--- config.mk ---
export PLATFORM = ihp-sg13g2
export DESIGN_NAME = hazard_scoreboard
export DESIGN_NICKNAME = d
export VERILOG_FILES = /design/src/rtl/hazard_scoreboard_pkg.sv /design/src/rtl/hazard_scoreboard_fwd_match.sv /design/src/rtl/hazard_scoreboard.sv
export SDC_FILE = /design/constraint.sdc
export NUM_CORES = 1
export LEC_CHECK = 0
export ABC_CLOCK_PERIOD_IN_PS = 1250
export BUFFER_PORTS_ARGS = -buffer_cell sg13g2_buf_4
export CAP_MARGIN = 20
export CORE_MARGIN = 20
export CORE_UTILIZATION = 30
export CTS_BUF_LIST = sg13g2_buf_4 sg13g2_buf_8 sg13g2_buf_16
export DETAILED_ROUTE_END_ITERATION = 7
export GPL_TIMING_DRIVEN = 0
export SLEW_MARGIN = 15
export SYNTH_ARGS = -nofsm -noshare
export SYNTH_HDL_FRONTEND = slang
export SYNTH_SLANG_ARGS = --single-unit
--- constraint.sdc ---
create_clock -name clk -period 1.25 [get_ports clk]
set_input_delay 0.25 -clock clk [delete_from_list [all_inputs] [get_ports clk]]
set_output_delay 0.25 -clock clk [all_outputs]
set_load 0.005 [all_outputs]
--- src/rtl/hazard_scoreboard_pkg.sv ---
// Shared types and constants for the hazard scoreboard and its operand matcher.
package hazard_scoreboard_pkg;

    // Decoder opcode encoding shared with the decode stage.
    typedef enum logic [2:0] {
        ARITHM = 3'd0,
        LW     = 3'd1,
        SW     = 3'd2,
        BE     = 3'd3,
        BLT    = 3'd4,
        BGT    = 3'd5,
        NOP    = 3'd6
    } opcode_t;

    // Destination field is sized for the largest supported register file;
    // narrower register indices are zero-extended before being stored or compared.
    localparam int HZ_DEST_W = 8;

    typedef struct packed {
        logic                 valid;
        logic [HZ_DEST_W-1:0] dest;
        logic                 is_load;
    } hz_entry_t;

    localparam hz_entry_t HZ_ENTRY_EMPTY = '{valid: 1'b0, dest: 8'd0, is_load: 1'b0};

    // Bit positions inside the haz output.
    localparam int HAZ_LOAD_USE = 0;
    localparam int HAZ_BRANCH   = 1;
    localparam int HAZ_R0       = 2;
    localparam int HAZ_FWD      = 3;

endpackage

--- src/rtl/hazard_scoreboard_fwd_match.sv ---
// Compares one read operand against every tracked entry and returns the
// youngest matching stage (0 = no match, register file) plus its load flag.
module hazard_fwd_match
    import hazard_scoreboard_pkg::*;
#(
    parameter int FWD_DEPTH = 2,
    parameter int SEL_W     = 2
) (
    input  hz_entry_t            entries [FWD_DEPTH],
    input  logic [HZ_DEST_W-1:0] operand,
    output logic [SEL_W-1:0]     sel,
    output logic                 is_load
);

    logic hit_s;

    // Walk oldest to youngest so the youngest matching stage wins.
    always_comb begin
        sel     = {SEL_W{1'b0}};
        is_load = 1'b0;
        hit_s   = 1'b0;
        for (int i = FWD_DEPTH - 1; i >= 0; i--) begin
            hit_s   = entries[i].valid && (entries[i].dest == operand);
            sel     = hit_s ? SEL_W'(i + 1) : sel;
            is_load = hit_s ? entries[i].is_load : is_load;
        end
    end

endmodule

--- src/rtl/hazard_scoreboard.sv ---
// Decode/issue hazard scoreboard: tracks in-flight destinations, selects
// forwarding sources and raises load-use, branch-data and busy-R0 stalls.
module hazard_scoreboard
    import hazard_scoreboard_pkg::*;
#(
    parameter int NUM_REGS   = 16,
    parameter int FWD_DEPTH  = 2,
    parameter int MULDIV_LAT = 4,
    parameter int CNT_W      = 16
) (
    input  logic                             clk,
    input  logic                             rst_n,
    input  logic                             issue_valid,
    input  opcode_t                          issue_opcode,
    input  logic                             issue_r0_en,
    input  logic [$clog2(NUM_REGS)-1:0]      issue_r1,
    input  logic [$clog2(NUM_REGS)-1:0]      issue_r2,
    input  logic                             flush,
    output logic                             issue_ready,
    output logic                             stall,
    output logic [$clog2(FWD_DEPTH+1)-1:0]   fwd_r1,
    output logic [$clog2(FWD_DEPTH+1)-1:0]   fwd_r2,
    output logic [3:0]                       haz,
    output logic [CNT_W-1:0]                 stall_count
);

    localparam int SEL_W = $clog2(FWD_DEPTH + 1);
    localparam logic [SEL_W-1:0] STAGE1 = SEL_W'(1);

    hz_entry_t             entries_r [FWD_DEPTH];
    logic [3:0]            r0_cnt_r;
    logic [CNT_W-1:0]      stall_cnt_r;

    logic                  rd_r1_s, rd_r2_s, wr_r1_s, is_branch_s, is_load_s;
    logic [HZ_DEST_W-1:0]  op1_s, op2_s;
    logic [SEL_W-1:0]      sel_r1_s, sel_r2_s;
    logic                  ld_r1_s, ld_r2_s;
    logic                  use_r1_s, use_r2_s;
    logic                  load_use_s, branch_s, r0_haz_s, stall_s, accept_s;
    logic [SEL_W-1:0]      fwd_r1_s, fwd_r2_s;
    hz_entry_t             new_entry_s;

    assign op1_s = HZ_DEST_W'(issue_r1);
    assign op2_s = HZ_DEST_W'(issue_r2);

    // Decode which fields the presented instruction reads and writes.
    always_comb begin
        rd_r1_s     = 1'b0;
        rd_r2_s     = 1'b0;
        wr_r1_s     = 1'b0;
        is_branch_s = 1'b0;
        is_load_s   = 1'b0;
        if (issue_r0_en) begin
            rd_r1_s = 1'b1;
            rd_r2_s = 1'b1;
        end else begin
            case (issue_opcode)
                ARITHM: begin
                    rd_r1_s = 1'b1;
                    rd_r2_s = 1'b1;
                    wr_r1_s = 1'b1;
                end
                LW: begin
                    rd_r2_s   = 1'b1;
                    wr_r1_s   = 1'b1;
                    is_load_s = 1'b1;
                end
                SW: begin
                    rd_r1_s = 1'b1;
                    rd_r2_s = 1'b1;
                end
                BE, BLT, BGT: begin
                    rd_r1_s     = 1'b1;
                    is_branch_s = 1'b1;
                end
                default: begin
                    rd_r1_s = 1'b0;
                end
            endcase
        end
    end

    hazard_fwd_match #(.FWD_DEPTH(FWD_DEPTH), .SEL_W(SEL_W)) u_match_r1 (
        .entries (entries_r),
        .operand (op1_s),
        .sel     (sel_r1_s),
        .is_load (ld_r1_s)
    );

    hazard_fwd_match #(.FWD_DEPTH(FWD_DEPTH), .SEL_W(SEL_W)) u_match_r2 (
        .entries (entries_r),
        .operand (op2_s),
        .sel     (sel_r2_s),
        .is_load (ld_r2_s)
    );

    // Hazard detection; forwarding is suppressed while the instruction is held.
    always_comb begin
        use_r1_s   = issue_valid & rd_r1_s;
        use_r2_s   = issue_valid & rd_r2_s;
        load_use_s = (use_r1_s & (sel_r1_s == STAGE1) & ld_r1_s) |
                     (use_r2_s & (sel_r2_s == STAGE1) & ld_r2_s);
        branch_s   = use_r1_s & is_branch_s & (sel_r1_s == STAGE1);
        r0_haz_s   = issue_valid & (r0_cnt_r != 4'd0) & (is_branch_s | issue_r0_en);
        stall_s    = load_use_s | branch_s | r0_haz_s;
        fwd_r1_s   = (use_r1_s & ~stall_s) ? sel_r1_s : {SEL_W{1'b0}};
        fwd_r2_s   = (use_r2_s & ~stall_s) ? sel_r2_s : {SEL_W{1'b0}};
        accept_s   = issue_valid & ~stall_s & ~flush;
        new_entry_s         = HZ_ENTRY_EMPTY;
        new_entry_s.valid   = accept_s & wr_r1_s;
        new_entry_s.dest    = op1_s;
        new_entry_s.is_load = is_load_s;
    end

    assign stall       = stall_s;
    assign issue_ready = ~stall_s;
    assign fwd_r1      = fwd_r1_s;
    assign fwd_r2      = fwd_r2_s;
    assign stall_count = stall_cnt_r;

    always_comb begin
        haz               = 4'b0000;
        haz[HAZ_LOAD_USE] = load_use_s;
        haz[HAZ_BRANCH]   = branch_s;
        haz[HAZ_R0]       = r0_haz_s;
        haz[HAZ_FWD]      = issue_valid & ((fwd_r1_s != {SEL_W{1'b0}}) | (fwd_r2_s != {SEL_W{1'b0}}));
    end

    // Shift the scoreboard each cycle; flush kills every tracked entry.
    always_ff @(posedge clk or negedge rst_n) begin
        if (!rst_n) begin
            for (int i = 0; i < FWD_DEPTH; i++) entries_r[i] <= HZ_ENTRY_EMPTY;
        end else if (flush) begin
            for (int i = 0; i < FWD_DEPTH; i++) entries_r[i] <= HZ_ENTRY_EMPTY;
        end else begin
            for (int i = 1; i < FWD_DEPTH; i++) entries_r[i] <= entries_r[i-1];
            entries_r[0] <= new_entry_s;
        end
    end

    // R0 busy counter: reload on an accepted MULT/DIV, otherwise count down to zero.
    always_ff @(posedge clk or negedge rst_n) begin
        if (!rst_n) begin
            r0_cnt_r <= 4'd0;
        end else if (accept_s && issue_r0_en) begin
            r0_cnt_r <= 4'(MULDIV_LAT);
        end else if (r0_cnt_r != 4'd0) begin
            r0_cnt_r <= r0_cnt_r - 4'd1;
        end else begin
            r0_cnt_r <= r0_cnt_r;
        end
    end

    // Saturating count of stalled cycles.
    always_ff @(posedge clk or negedge rst_n) begin
        if (!rst_n) begin
            stall_cnt_r <= {CNT_W{1'b0}};
        end else if (stall_s && (stall_cnt_r != {CNT_W{1'b1}})) begin
            stall_cnt_r <= stall_cnt_r + {{(CNT_W-1){1'b0}}, 1'b1};
        end else begin
            stall_cnt_r <= stall_cnt_r;
        end
    end

endmodule

==> reports/results.ini <==
[logic_synthesis]
postSynthCellCount=187
synth_top_cell_area_share_pct=47.5
yosysWarnings=1
synthesis.nets=203
synth_area_um2=3200
synthTopCellsByArea=dfrbpq_1 48%, xor2_1 8.2%, a21oi_2 4.1%, nand2b_1 3.7%, nand3_1 3.4%
ys_seq_area_share_pct=47.5
synth_seq_cells=31
synthDistinctLibCells=30
synth.avg_cell_area_um2=17.1
synth_top_cell_by_area=dfrbpq_1
synth_common_cells=31 x dfrbpq_1, 18 x xor2_1, 13 x nand2b_1
yosysMostFrequentCell=dfrbpq_1
synthFlopType=dfrbpq_1

[placed_design]
placed_area_um2=3850
place_hpwl_um=5060
io_buffers=41
globalplace.congestion=0.526
post-place-ws_ns=-0.456

[job]
maxCapViolCount=0

[grt]
track_usage_pct=4.72
grt_overflow=0
grt_max_degree=9
grt_pass1_vias=1600
grt_first_pass_wirelength_um=10300
antenna_found_initial=0

[sta]
rsz0062_at_grt=true
setup_viol=24
fanout_violations=0
finClkSkew_ns=0.00679
period_share_pct=128
post-route-min-period_ns=1.60
tightest_slew_ns=0.231
max-slew-margin-rel_pct=90.8
worst_slack_ns=-0.349
finalHoldViolCount=0
fmax_ghz=0.626
slew_violations=0
setup_tns_ns=-3.98

[clocking]
clk_latency_ns=0.22
clkSlewWorstSetupHoldPaths_ns=0.04
cts_tree=done
cts_buffers=9
numClockSinks=31
htreeDepth=3
cts_hold_buf=0
clock_path_buffers=2
root_buffer=buf_4

[drt]
num_vias=1588
drtIter0Drc=58
drt_wl_total_um=6860
ant_nets=0
wl_metal4_um=134
wl_metal2_um=3770
dr_wl_metal3_um=2960
avgViaCountPerCell=5.67
drt_pass1_iterations=4
drc=0
wire_per_inst_um=24.5

[floorplanning]
die-area_um2=20500
die_y_um=143
floorplan.initialDensity_pct=31.6
num_tap_cells=0
num_rows=26
ioPinCount=42
core_area_um2=10100
fp.dieW_um=143

[final_layout]
drive_gt1_share_pct=38.9
antennaDiodeCount=0
area_growth_pct=41.1
final_nets=297
postLayoutCellArea_um2=4510
finish.utilization_pct=44.6

[power_and_ir_drop]
irDropWorstVdd_mv=4.23
power_density_nw_per_um2=618
power_mw=2.79
p_leak_nw=384

[hold_path]
hold_path.class=in -> reg

[critical_path]
cp_max_fo=5
endpoint_kind=output pin
crit_arrival_ns=1.35
critPathLaunchType=flip-flop
crit_required_ns=1.00
worstSetupPathType=reg -> out

[status]
status=finished, violations left
violations=negative setup slack

==> path summary, 6_finish.rpt <==
path                                              from  cells past startpoint  slack (ns)                          end
setup / recovery               entries_r[12]$_DFF_PN0_                      8       -0.35                       haz[3]
hold / removal                             issue_r1[0]                      2        0.19      entries_r[11]$_DFF_PN0_
setup reg to reg               entries_r[14]$_DFF_PN0_                      8       -0.14   stall_count[5]$_DFFE_PN0P_
hold reg to reg            stall_count[13]$_DFFE_PN0P_                      1        0.28  stall_count[13]$_DFFE_PN0P_
max in group asynchronous                        rst_n                      3        0.54      entries_r[14]$_DFF_PN0_
min in group asynchronous                        rst_n                      2        0.38   stall_count[8]$_DFFE_PN0P_
==> repair_timing <==
| action | CTS | global route |
|---|---|---|
| resized for setup | 42 | 14 |
| setup buffers | 28 | 8 |
| setup endpoints to repair | 25 | 28 |
| pin swaps | 34 | 22 |
==> per-layer routing <==
layer   vias to the layer above  GRT usage, %  part of all wire [%]
Metal4                        0             0                   2.0
Metal3                       33          7.43                    43
Metal1                      858             -                     -
Metal5                        -             0                     0
Metal2                      697          12.0                    55
==> area by class of cell <==
type / instances / area (um2)
flip-flops and latches: 31 / 1550
multi-input cells: 140 / 1610
clock buffers: 9 / 131
inverters: 10 / 59.9
clock inverters: 1 / 5.44
plain buffers: 5 / 70.8
repair buffers: 84 / 1080
fillers: 595 / 5590
==> stage by stage <==
stage,instances,hold WS (ns)
CTS,273,0.183
global route,280,0.170
finish,280,0.190
floorplan,187,0.266
detailed placement,236,0.280
global placement,228,0.283
==> worst max-delay path, stage by stage (launching register included) <==
cell      delay, ns
dfrbpq_2       0.21
nand2b_1       0.08
nand4_1        0.20
buf_1          0.14
nor3_2         0.11
nand2b_1       0.10
and3_1         0.13
or3_1          0.08
buf_4          0.09
==> placed cells by master (no fill, tap or decap), types with 8 or more instances in the layout <==
cell type / Yosys / final
a21oi_2: 9 / 13
buf_1: 4 / 34
buf_4: 0 / 46
buf_8: 2 / 9
dfrbpq_1: 31 / 15
dfrbpq_2: 0 / 16
inv_1: 9 / 8
nand2b_1: 13 / 13
nand3_1: 12 / 12
nor2_1: 10 / 8
nor2b_1: 10 / 10
xor2_1: 18 / 18
==> registers in the layout, summed over array words and instances, names as in the netlist <==
name / flops
r0_cnt_r: 4
stall_count: 16
entries_r: 11
==> report_power, final <==
group	internal, mW	switching (mW)
Combinational	0.369	0.259
Clock	0.265	0.231
Sequential	1.56	0.101
Total	2.19	0.591
==> cells by family (layout without fill, tap and decap cells) <==
logic type / count (synthesis) / after routing / share of synthesized area (%)
XOR/XNOR: 23 / 23 / 10.4
flip-flops: 31 / 31 / 47.5
buffers and inverters: 16 / 109 / 4.15
AO/OA/AOI/OAI: 27 / 27 / 9.77
AND/OR/NAND/NOR: 88 / 88 / 27.0
multiplexers: 2 / 2 / 1.14
(Power assumes the default switching activity.)
